--- config.mk ---
export PLATFORM = ihp-sg13g2
export DESIGN_NAME = async_fifo_drain
export DESIGN_NICKNAME = d
export VERILOG_FILES = /design/src/rtl/async_fifo_drain.sv
export SDC_FILE = /design/constraint.sdc
export NUM_CORES = 1
export LEC_CHECK = 0
export ABC_AREA = 1
export BUFFER_PORTS_ARGS = -buffer_cell sg13g2_buf_2
export CORE_UTILIZATION = 55
export CTS_CLUSTER_DIAMETER = 120
export DETAILED_ROUTE_END_ITERATION = 8
export PLACE_DENSITY_LB_ADDON = 0.08
export SLEW_MARGIN = 20
export SYNTH_ARGS = -nofsm -noshare
export SYNTH_HDL_FRONTEND = slang
export SYNTH_SLANG_ARGS = --single-unit
export TNS_END_PERCENT = 5
--- constraint.sdc ---
create_clock -name RCLK -period 1 [get_ports RCLK]
set_input_delay 0.2 -clock RCLK [delete_from_list [all_inputs] [get_ports RCLK]]
set_output_delay 0.2 -clock RCLK [all_outputs]
set_load 0.1 [all_outputs]
--- src/rtl/async_fifo_drain.sv ---
// Read-side drain agent for the async FIFO: syncs EMPTY, pulses R_EN, queues words for a valid/ready sink.
// Optional DRAIN_STATS_EN adds saturating WORD_CNT / STALL_CNT outputs.
module async_fifo_drain #(
   parameter int unsigned P_DATA_WIDTH = 8,
   parameter int unsigned SYNC_STAGES  = 2,
   parameter int unsigned RD_PULSE_W   = 1
) (
   input  logic                    RCLK,
   input  logic                    RST_n,
   input  logic                    FIFO_EMPTY,
   input  logic [P_DATA_WIDTH-1:0] FIFO_DATA,
   output logic                    R_EN,
   output logic                    OUT_VALID,
   input  logic                    OUT_READY,
`ifdef DRAIN_STATS_EN
   output logic [31:0]             WORD_CNT,
   output logic [31:0]             STALL_CNT,
`endif
   output logic [P_DATA_WIDTH-1:0] OUT_DATA
);

   localparam int unsigned SETTLE_CYC = SYNC_STAGES + 1;
   localparam int unsigned TMR_MAX    = (RD_PULSE_W > SETTLE_CYC) ? RD_PULSE_W : SETTLE_CYC;
   localparam int unsigned TMR_W      = $clog2(TMR_MAX + 1);
   localparam int unsigned CNT_W      = 2;

   typedef enum logic [1:0] {
      ST_IDLE,
      ST_PULSE,
      ST_SETTLE
   } state_t;

   state_t                  state;
   logic [TMR_W-1:0]        tmr;
   logic [SYNC_STAGES-1:0]  sync_q;
   logic                    empty_s;
   logic [CNT_W-1:0]        cnt;
   logic [P_DATA_WIDTH-1:0] q1;
   logic                    push_c;
   logic                    pop_c;

   // EMPTY synchronizer; resets to "empty" so nothing is read until the flag is seen low
   always_ff @(posedge RCLK or negedge RST_n) begin
      if (!RST_n) begin
         sync_q <= '1;
      end else begin
         sync_q <= {sync_q[SYNC_STAGES-2:0], FIFO_EMPTY};
      end
   end

   assign empty_s = sync_q[SYNC_STAGES-1];

   // Read sequencer: PULSE holds R_EN, SETTLE waits for the new EMPTY value to cross
   always_ff @(posedge RCLK or negedge RST_n) begin
      if (!RST_n) begin
         state <= ST_IDLE;
         tmr   <= '0;
         R_EN  <= 1'b0;
      end else begin
         case (state)
            ST_IDLE: begin
               if (!empty_s && (cnt < CNT_W'(2))) begin
                  state <= ST_PULSE;
                  tmr   <= TMR_W'(RD_PULSE_W - 1);
                  R_EN  <= 1'b1;
               end
            end
            ST_PULSE: begin
               if (tmr == '0) begin
                  state <= ST_SETTLE;
                  tmr   <= TMR_W'(SYNC_STAGES);
                  R_EN  <= 1'b0;
               end else begin
                  tmr <= tmr - TMR_W'(1);
               end
            end
            ST_SETTLE: begin
               if (tmr == '0) begin
                  state <= ST_IDLE;
               end else begin
                  tmr <= tmr - TMR_W'(1);
               end
            end
            default: begin
               state <= ST_IDLE;
               tmr   <= '0;
               R_EN  <= 1'b0;
            end
         endcase
      end
   end

   assign push_c = (state == ST_PULSE) && (tmr == '0);
   assign pop_c  = OUT_VALID && OUT_READY;

   // Two-entry output queue; OUT_DATA is the head register, q1 the tail
   always_ff @(posedge RCLK or negedge RST_n) begin
      if (!RST_n) begin
         cnt       <= '0;
         OUT_VALID <= 1'b0;
         OUT_DATA  <= '0;
         q1        <= '0;
      end else begin
         case ({push_c, pop_c})
            2'b10: begin
               if (cnt == '0) begin
                  OUT_DATA <= FIFO_DATA;
               end else begin
                  q1 <= FIFO_DATA;
               end
               if (cnt != CNT_W'(2)) begin
                  cnt <= cnt + CNT_W'(1);
               end
               OUT_VALID <= 1'b1;
            end
            2'b01: begin
               OUT_DATA  <= q1;
               cnt       <= cnt - CNT_W'(1);
               OUT_VALID <= (cnt != CNT_W'(1));
            end
            2'b11: begin
               if (cnt == CNT_W'(1)) begin
                  OUT_DATA <= FIFO_DATA;
               end else begin
                  OUT_DATA <= q1;
                  q1       <= FIFO_DATA;
               end
            end
            default: begin
            end
         endcase
      end
   end

`ifdef DRAIN_STATS_EN
   // Saturating delivery and stall counters
   always_ff @(posedge RCLK or negedge RST_n) begin
      if (!RST_n) begin
         WORD_CNT  <= '0;
         STALL_CNT <= '0;
      end else begin
         if (pop_c && (WORD_CNT != 32'hFFFF_FFFF)) begin
            WORD_CNT <= WORD_CNT + 32'd1;
         end
         if (OUT_VALID && !OUT_READY && (STALL_CNT != 32'hFFFF_FFFF)) begin
            STALL_CNT <= STALL_CNT + 32'd1;
         end
      end
   end
`endif

endmodule

==> impl_metrics.env, run 1 <==
export IMPL_top_usage_layer="Metal2"
export IMPL_drv_fanout=0
export IMPL_whs_ns=0.0951
export IMPL_ys_types=14
export IMPL_metal2_usage_pct=13.5
export IMPL_drv_cap=0
export IMPL_worstPathCellList="inv_2, nor2_2, nand2_2, nand2_2, buf_1, buf_1, nand3_1, nand3_1, nand2_1"
export IMPL_p_leak_nw=86.1
export IMPL_n_antenna_cell=0
export IMPL_p_clk_share_pct=7.4
export IMPL_numCtsBuffers=5
export IMPL_cpPeakStageDelay_ns=0.21
export IMPL_netlist_area_sq_mm=0.00229
export IMPL_relSlewSlack_pct=91.2
export IMPL_grtUsagemetal3_pct=9.42
export IMPL_p_int_mw=2.75
export IMPL_core_sq_mm=0.00386
export IMPL_p_per_area_mw_per_mm2=1650
export IMPL_worstMarginPinSlew_ns=0.221
export IMPL_synth_area_leaders="dfrbpq_1 56%, nand2_1 14%, nand3_1 7.5%, o21ai_1 7.1%, inv_1 6.7%"
export IMPL_hold_buffers=0
export IMPL_max_freq_mhz=1040
export IMPL_hold_viol=0
export IMPL_synthToLayoutAreaGrowth_pct=19.3
export IMPL_grt_setup_unrepaired="true"
export IMPL_wl_metal4_microns=40
export IMPL_use_metal4_pct=0
export IMPL_wl_mm=3.72
export IMPL_num_nets_final=216
export IMPL_crit_fanout=6
export IMPL_nWellTaps=0
export IMPL_placed_area_sq_mm=0.00259
export IMPL_die_w_microns=99.6
export IMPL_final_antenna_net_count=0
export IMPL_period_share_pct=96.6
export IMPL_grt_max_degree=9
export IMPL_drc=0
export IMPL_postLayoutCoreUtil_pct=70.8
export IMPL_hpwl_mm=2.88
export IMPL_metal3_length_mm=1.74
export IMPL_io_pins=22
export IMPL_fp_dieArea_sq_mm=0.00991
export IMPL_start_util_pct=59.4
export IMPL_power_mw=4.51
export IMPL_finClkSkew_ns=0.0157
export IMPL_cp_end_kind="register"
export IMPL_h_tree_depth=2
export IMPL_fin_area_sq_mm=0.00273
export IMPL_seq_power_share_pct=48.6
export IMPL_synthCells=156
export IMPL_fin_crit_ns=0.966
export IMPL_cts_max_path_buffers=2
export IMPL_cp_data_required_time_ns=1.09
export IMPL_worstSetupStartpointType="register"
export IMPL_cts_tree="done"
export IMPL_cts_sinks=26
export IMPL_drtIter0Drc=75
export IMPL_syn_num_nets=168
export IMPL_cp_slowest_cell="dfrbpq_2"
export IMPL_ys_warn_count=1
export IMPL_vias=1081
export IMPL_grt_pass1_vias=1071
export IMPL_synth_seq_area_share_pct=55.6
export IMPL_peakVddDrop_mv=14.2
export IMPL_slew_viol_final=0
export IMPL_path_class="reg2reg"
export IMPL_syn_mean_instance_area_sq_um=14.7
export IMPL_netSwitchingPower_mw=1.76
export IMPL_finalSetupViolations=0
export IMPL_swShare_pct=39.0
export IMPL_io_buffers=21
export IMPL_cts_root_buf="buf_2"
export IMPL_comb_power_share_pct=44.0
export IMPL_yosys_area_top_type="dfrbpq_1"
export IMPL_wl_metal2_mm=1.94
export IMPL_clk_latency_ns=0.21
export IMPL_antenna_found_initial=0
export IMPL_grt_remaining_overflow=0
export IMPL_rows=16
export IMPL_dr_pass1_iters=4
export IMPL_status="completed"
export IMPL_grt_usage_pct=5.62
export IMPL_finalWorstSetupSlack_ns=0.0342
export IMPL_die_y_microns=99.6
export IMPL_min_path_type="in2reg"
export IMPL_grt_pass1_wl_mm=5.95
export IMPL_place_congestion=0.470
export IMPL_synth_seq_cells=26
export IMPL_drive_above_1_share_pct=23.9
export IMPL_detailedPlace_worstSlack_ns=-0.0144
export IMPL_crit_arrival_ns=1.06
export IMPL_viasPerCell=5.27
export IMPL_wl_per_cell_microns=18.1
export IMPL_path_clk_slew_ns=0.07
export IMPL_synth_top_area_share_pct=55.6
==> final timing paths <==
| kind | end | depth (start not counted) | start | slack [ns] |
|---|---|---|---|---|
| setup reg to reg | OUT_DATA[0] | 9 | state[0] | 0.03 |
| hold / removal | sync_q[0] | 2 | FIFO_EMPTY | 0.1 |
| hold reg to reg | sync_q[1] | 0 | sync_q[0] | 0.20 |
| max in group asynchronous | cnt[0] | 2 | RST_n | 0.50 |
| min in group asynchronous | q1[4] | 1 | RST_n | 0.21 |
| setup / recovery | OUT_DATA[0] | 9 | state[0] | 0.03 |
==> registers in the layout, indices dropped and copies added (netlist names) <==
| name | count |
|---|---|
| tmr | 2 |
| OUT_VALID | 1 |
| cnt | 2 |
| R_EN | 1 |
| q1 | 8 |
| OUT_DATA | 8 |
| sync_q | 2 |
| state | 2 |
==> cell usage after synthesis <==
master    instances
inv_2             3
o21ai_1          18
and3_1            1
buf_2             1
nor2_1            4
buf_4             1
nand2_2           7
inv_4             1
nand3_1          19
dfrbpq_1         26
xnor2_1           1
nor2_2            2
inv_1            28
nand2_1          44
==> worst max-delay path: cells and delay by family, from the launching register on <==
kind,cells,cell delay [ns]
flip-flops,1,0.21
AND/OR/NAND/NOR,6,0.45
buffers and inverters,3,0.19
==> layer usage <==
layer,vias to the layer above,share of wire (%)
Metal5,-,0
Metal4,0,1.1
Metal3,14,47
Metal2,472,52
Metal1,595,-
==> cell type report <==
class                      count  area (sq um)
sequential                    26          1280
inverter                      32           185
fill                         190          1130
clock buffer                   6          52.6
timing repair buffer          43           392
clock inverter                 2          10.9
multi-input combinational     96           816
==> metrics by stage <==
stage	std cells	setup TNS [ns]
6_report	205	0
5_1_grt	205	-0.233
4_1_cts	196	0
3_5_place_dp	188	-0.0144
3_3_place_gp	188	0
2_1_floorplan	156	-0.105
==> power groups by stage <==
stage,combinational (mW),clock (mW),sequential [mW]
after floorplan,0.801,0,2.84
final,1.98,0.335,2.19
after global routing,2.16,0.377,2.23
after CTS,1.90,0.342,2.20
after global placement,1.85,0,2.21
after detailed placement,1.89,0,2.23
==> placed cells by master (no fill, tap or decap) <==
master	count
nand2_1	42
inv_1	30
buf_2	28
dfrbpq_1	24
nand3_1	19
o21ai_1	18
buf_1	17
nand2_2	9
nor2_1	4
inv_2	3
buf_4	3
dfrbpq_2	2
nor2_2	2
and3_1	1
inv_4	1
xnor2_1	1
buf_8	1
==> cells by family (layout without fill, tap and decap cells) <==
logic type,after synthesis,after routing,share of synthesized area (%)
simple gates,77,77,27.6
buf+inv,34,83,9.11
flops,26,26,55.6
compound gates,18,18,7.13
xor+xnor,1,1,0.633
==> timing repair <==
item / in CTS / in global routing
setup buffers: 0 / 10
resized for setup: 0 / 5
setup endpoints to repair: 0 / 14
(Power assumes the default switching activity.)
==> run 2, diff against run 1 <==
Settings changed: ABC_AREA 1 to not set.
==> run 2 against run 1 <==
Via count rose by 11%. Clock power fell by 2%. Design area rose by 8.4%. Total power rose by 5.3%. Fmax fell by 1.0%. Die area rose by 5.1%. Synthesized cell count fell by 10%. Sequential power barely moved. Synthesized area rose by 8.0%. Hold slack improved by 0.0065 ns. Critical endpoint is now OUT_DATA[2].
==> impl_metrics.env, run 2 <==
export IMPL_fillers=226
export IMPL_io_pins=22
export IMPL_path_delay_family="simple AND/OR/NAND/NOR gates"
export IMPL_finClkSkew_ns=0.0108
export IMPL_drc=0
export IMPL_synthFlopType="dfrbpq_1"
export IMPL_whs_ns=0.102
export IMPL_slew_viol_final=0
export IMPL_nWellTaps=0
export IMPL_yosys_top_cells_count="26 x dfrbpq_1, 18 x a22oi_1, 16 x mux2_1, 15 x nand2_1, 15 x o21ai_1"
export IMPL_clk_latency_ns=0.21
export IMPL_wl_mm=4.66
export IMPL_die_w_microns=102
export IMPL_core_sq_mm=0.00429
export IMPL_fin_crit_ns=0.976
export IMPL_fp_dieArea_sq_mm=0.0104
export IMPL_r2r_start="OUT_VALID"
export IMPL_synthCells=140
export IMPL_path_class="reg2reg"
export IMPL_postLayoutCoreUtil_pct=69.1
export IMPL_grt_usage_pct=6.71
export IMPL_layout_common_cells="33 x buf_2, 23 x dfrbpq_1, 22 x buf_1"
export IMPL_cts_sinks=26
export IMPL_relSlewSlack_pct=90.3
export IMPL_path_clk_slew_ns=0.07
export IMPL_grt_remaining_overflow=0
export IMPL_peakVddDrop_mv=15.1
export IMPL_cp_data_required_time_ns=1.08
export IMPL_cts_tree="done"
export IMPL_wl_per_cell_microns=24.0
export IMPL_yosysMostFrequentCell="dfrbpq_1"
export IMPL_worstMarginPinSlew_ns=0.243
export IMPL_synth_top_area_share_pct=51.5
export IMPL_grt_pass1_vias=1234
export IMPL_top_regs="OUT_DATA x8, q1 x8"
export IMPL_hold_viol=0
export IMPL_grt_pass1_wl_mm=7.70
export IMPL_cp_depth=5
export IMPL_synth_area_leaders="dfrbpq_1 51%, mux2_1 12%, a22oi_1 7.9%, o21ai_1 5.5%, nand2_1 4.4%"
export IMPL_min_path_type="in2reg"
export IMPL_status="completed"
export IMPL_cts_root_buf="buf_2"
export IMPL_worstSetupStartpointType="register"
export IMPL_crit_fanout=5
export IMPL_antenna_found_initial=0
export IMPL_io_buffers=21
export IMPL_syn_num_nets=152
export IMPL_numCtsBuffers=5
export IMPL_netlist_area_sq_mm=0.00247
export IMPL_vias=1197
export IMPL_p_per_area_mw_per_mm2=1600
export IMPL_startpoint="OUT_VALID"
export IMPL_synth_seq_area_share_pct=51.5
export IMPL_drv_fanout=0
export IMPL_rows=17
export IMPL_syn_mean_instance_area_sq_um=17.7
export IMPL_yosys_area_top_type="dfrbpq_1"
export IMPL_num_nets_final=206
export IMPL_grt_max_degree=9
export IMPL_worstPathBufferInverterCount=1
export IMPL_die_y_microns=102
export IMPL_final_antenna_net_count=0
export IMPL_finalSetupViolations=0
export IMPL_cp_end_kind="register"
export IMPL_place_congestion=0.483
export IMPL_cp_slowest_cell="dfrbpq_2"
export IMPL_crit_arrival_ns=1.05
export IMPL_rrSetupSlack_ns=0.02
export IMPL_period_share_pct=97.6
export IMPL_worstPathCellList="and2_2, nand4_1, buf_2, o21ai_1, a22oi_1"
export IMPL_ys_warn_count=1
export IMPL_whs_path_depth=2
export IMPL_drv_cap=0
export IMPL_hp_start="FIFO_EMPTY"
export IMPL_synth_seq_cells=26
export IMPL_cpPeakStageDelay_ns=0.22
export IMPL_viasPerCell=6.17
export IMPL_drive_above_1_share_pct=24.2
export IMPL_p_leak_nw=97.7
export IMPL_dr_pass1_iters=5
export IMPL_synthToLayoutAreaGrowth_pct=19.8
export IMPL_grt_setup_unrepaired="true"
export IMPL_reg2reg_depth=5
export IMPL_h_tree_depth=2
export IMPL_fin_tns_setup_ns=0
export IMPL_ys_types=23
export IMPL_max_freq_mhz=1020
export IMPL_hpwl_mm=3.55
export IMPL_drtIter0Drc=83
export IMPL_final_common_cell="buf_2"
export IMPL_cts_max_path_buffers=2
export IMPL_n_antenna_cell=0
export IMPL_start_util_pct=57.7
-- run 2: logic make-up (layout without fill, tap and decap cells) --
group | Yosys count | in the layout | share of synthesized area (%)
AOI/OAI and AO/OA | 36 | 36 | 14.7
buffers and inverters | 11 | 65 | 3.15
DFF | 26 | 26 | 51.5
and+or+nand+nor | 48 | 48 | 17.2
xor gates and xnor gates | 3 | 3 | 1.76
muxes | 16 | 16 | 11.7
-- run 2: path summary, 6_finish.rpt --
kind,endpoint
max reg2reg,OUT_DATA[2]
max in group asynchronous,q1[0]
min reg2reg,sync_q[1]
min,sync_q[0]
max,OUT_DATA[2]
min in group asynchronous,OUT_DATA[6]
-- run 2: repair_timing --
| item | CTS | global route |
|---|---|---|
| hold buffers | 0 | 0 |
| setup endpoints to repair | 4 | 11 |
| setup buffers | 1 | 5 |
| resized for setup | 2 | 7 |
| pin swaps | 1 | 5 |
-- run 2: metal layers --
metal	track usage [%]	part of all wire (%)	vias to the layer above	wire [microns]
Metal1	-	-	621	-
Metal2	17.9	53	531	2460
Metal3	10.1	43	39	2010
Metal4	0	3.9	6	181
Metal5	0	0.26	-	12
-- run 2: per-stage QoR --
step,setup slack (ns),std cells,power (mW),instance area [sq um]
2_1_floorplan,-0.0567,140,3.78,2480
5_1_grt,-0.0508,194,5.00,2960
3_5_place_dp,-0.0501,181,4.35,2840
4_1_cts,0.000307,189,4.69,2920
6_report,0.0240,194,4.75,2960
3_3_place_gp,0.0236,181,4.29,2840
-- run 2: layout make-up --
cell class	instances	area [sq um]	area share (%)
inverters	5	29.0	0.979
multi-input cells	103	1120	37.9
clock inverters	2	10.9	0.367
repair buffers	53	475	16.0
flip-flops and latches	26	1280	43.1
clock buffers	5	45.4	1.53
-- run 2: worst reg2reg max path: stages (launching register included) --
cell and delay (ns):
dfrbpq_2 0.22, and2_2 0.13, nand4_1 0.18, buf_2 0.15, o21ai_1 0.09, a22oi_1 0.08
-- run 2: power by group --
part / internal [mW] / switching (mW)
clock network: 0.107 / 0.220
logic: 0.872 / 1.32
registers: 2.03 / 0.190
==> run 3, diff against run 2 <==
Settings changed: BUFFER_PORTS_ARGS -buffer_cell sg13g2_buf_2 to -buffer_cell sg13g2_buf_1, RECOVER_POWER set to 100.
==> run 3 against run 2 <==
Count of clock-buffer cells in the layout did not move. Die area unchanged. Routed wire length down 2.0%. Highest routed layer is now Metal4. Setup slack got worse by 0.0052 ns. Largest cell class unchanged. Hold slack lost 0.0056 ns. Cell count fell by 2.6%. Non-clock buffer count fell by 5. Global-route usage down 0.40 points. Largest power group unchanged.
==> impl_metrics.env, run 3 (same netlist as run 2, synthesis figures left out) <==
export IMPL_synthToLayoutAreaGrowth_pct=18.0
export IMPL_hold_buffers=0
export IMPL_path_clk_slew_ns=0.07
export IMPL_hpwl_mm=3.36
export IMPL_drtIter0Drc=52
export IMPL_cpMostUsedCell="a22oi_1"
export IMPL_detailedPlace_worstSlack_ns=0.00537
export IMPL_grt_pass1_wl_mm=7.41
export IMPL_cts_tree="done"
export IMPL_cpPeakStageDelay_ns=0.21
export IMPL_cp_slowest_cell="dfrbpq_1"
export IMPL_io_pins=22
export IMPL_wl_mm=4.57
export IMPL_drive_above_1_share_pct=19.6
export IMPL_min_path_type="in2reg"
export IMPL_hold_viol=0
export IMPL_cp_end_kind="register"
export IMPL_io_buffers=21
export IMPL_top_regs="OUT_DATA x8, q1 x8"
export IMPL_drc=0
export IMPL_finalWorstSetupSlack_ns=0.0187
export IMPL_max_freq_mhz=1020
export IMPL_drv_cap=0
export IMPL_finalSetupViolations=0
export IMPL_vias=1209
export IMPL_whs_ns=0.0959
export IMPL_grt_usage_pct=6.31
export IMPL_die_w_microns=102
export IMPL_start_util_pct=57.7
export IMPL_fillers=206
export IMPL_grt_pass1_vias=1221
export IMPL_fin_crit_ns=0.981
export IMPL_final_antenna_net_count=0
export IMPL_core_sq_mm=0.00429
export IMPL_crit_arrival_ns=1.05
export IMPL_clk_latency_ns=0.20
export IMPL_final_common_cell="buf_1"
export IMPL_rows=17
export IMPL_h_tree_depth=2
export IMPL_fp_dieArea_sq_mm=0.0104
export IMPL_drv_fanout=0
export IMPL_slew_viol_final=0
export IMPL_grt_setup_unrepaired="true"
export IMPL_power_mw=4.73
export IMPL_nWellTaps=0
export IMPL_grt_remaining_overflow=0
export IMPL_die_y_microns=102
export IMPL_n_antenna_cell=0
export IMPL_numCtsBuffers=5
export IMPL_cts_root_buf="buf_2"
export IMPL_crit_fanout=8
export IMPL_layout_common_cells="27 x buf_1, 23 x dfrbpq_1, 21 x buf_2"
export IMPL_cts_sinks=26
export IMPL_relSlewSlack_pct=90.4
export IMPL_worstSetupStartpointType="register"
export IMPL_peakVddDrop_mv=13.8
export IMPL_grt_max_degree=9
export IMPL_dr_pass1_iters=4
export IMPL_cp_data_required_time_ns=1.07
export IMPL_period_share_pct=98.1
export IMPL_p_per_area_mw_per_mm2=1620
export IMPL_worstMarginPinSlew_ns=0.241
export IMPL_status="completed"
export IMPL_wl_per_cell_microns=24.2
export IMPL_antenna_found_initial=0
export IMPL_num_nets_final=201
export IMPL_place_congestion=0.482
export IMPL_finClkSkew_ns=0.00320
export IMPL_p_leak_nw=105
export IMPL_path_class="reg2reg"
export IMPL_cts_max_path_buffers=2
export IMPL_worstPathCellList="buf_2, nand2b_1, nor3_2, buf_8, a22oi_1, a22oi_1"
export IMPL_viasPerCell=6.40
run 3: cell count changes in the layout (fill, tap and decap cells not counted):
cell / delta
buf_2: -12
buf_1: +5
buf_4: +2
and2_1: +1
and2_2: -1
inv_1: -1
inv_2: +1
run 3: metrics by stage:
stage,setup TNS [ns],cell area (sq um),instances,util (%)
after global placement,0,2830,177,66.1
after floorplan,-0.594,2480,140,-
after detailed placement,0,2830,177,66.1
after CTS,0,2900,184,67.6
final,0,2920,189,68.1
after global routing,-0.0668,2920,189,68.1
run 3: power by group:
group / switching, mW / internal, mW / total [mW]
Clock: 0.211 / 0.107 / 0.318
Combinational: 1.31 / 0.859 / 2.16
Sequential: 0.213 / 2.03 / 2.25
Total: 1.73 / 3.00 / 4.73
run 3: metal layers:
metal | GRT usage, % | wire length, microns | vias to the layer above
Metal1 | - | - | 618
Metal2 | 15.3 | 2220 | 546
Metal3 | 10.6 | 2170 | 45
Metal4 | 0 | 176 | 0
Metal5 | 0 | 0 | -
run 3: critical path, delay by kind of cell (launching register included):
family	cells	cell delay [ns]
buffers and inverters	2	0.23
DFF	1	0.21
AOI/OAI and AO/OA	2	0.16
and+or+nand+nor	2	0.25
run 3: area by class of cell:
type	count	area, sq um	share of cell area, %
Clock buffer	5	45.4	1.55
Clock inverter	2	10.9	0.373
Inverter	5	30.8	1.06
Multi-Input combinational cell	103	1120	38.4
Sequential cell	26	1280	43.8
Timing Repair Buffer	48	432	14.8
run 3: path summary, 6_finish.rpt:
| check | start | to | slack [ns] | cells after the start |
|---|---|---|---|---|
| worst min register to register | sync_q[0] | sync_q[1] | 0.21 | 0 |
| worst max-delay path | state[0] | OUT_DATA[3] | 0.02 | 6 |
| worst min-delay path | FIFO_EMPTY | sync_q[0] | 0.1 | 2 |
| worst max register to register | state[0] | OUT_DATA[3] | 0.02 | 6 |
| min in group asynchronous | RST_n | cnt[0] | 0.27 | 1 |
| max in group asynchronous | RST_n | cnt[1] | 0.42 | 2 |
run 3: timing repair:
item,4_1_cts,5_1_grt
setup endpoints to repair,4,9
setup buffers,0,5
gates resized for setup,2,6
pin swaps,0,5
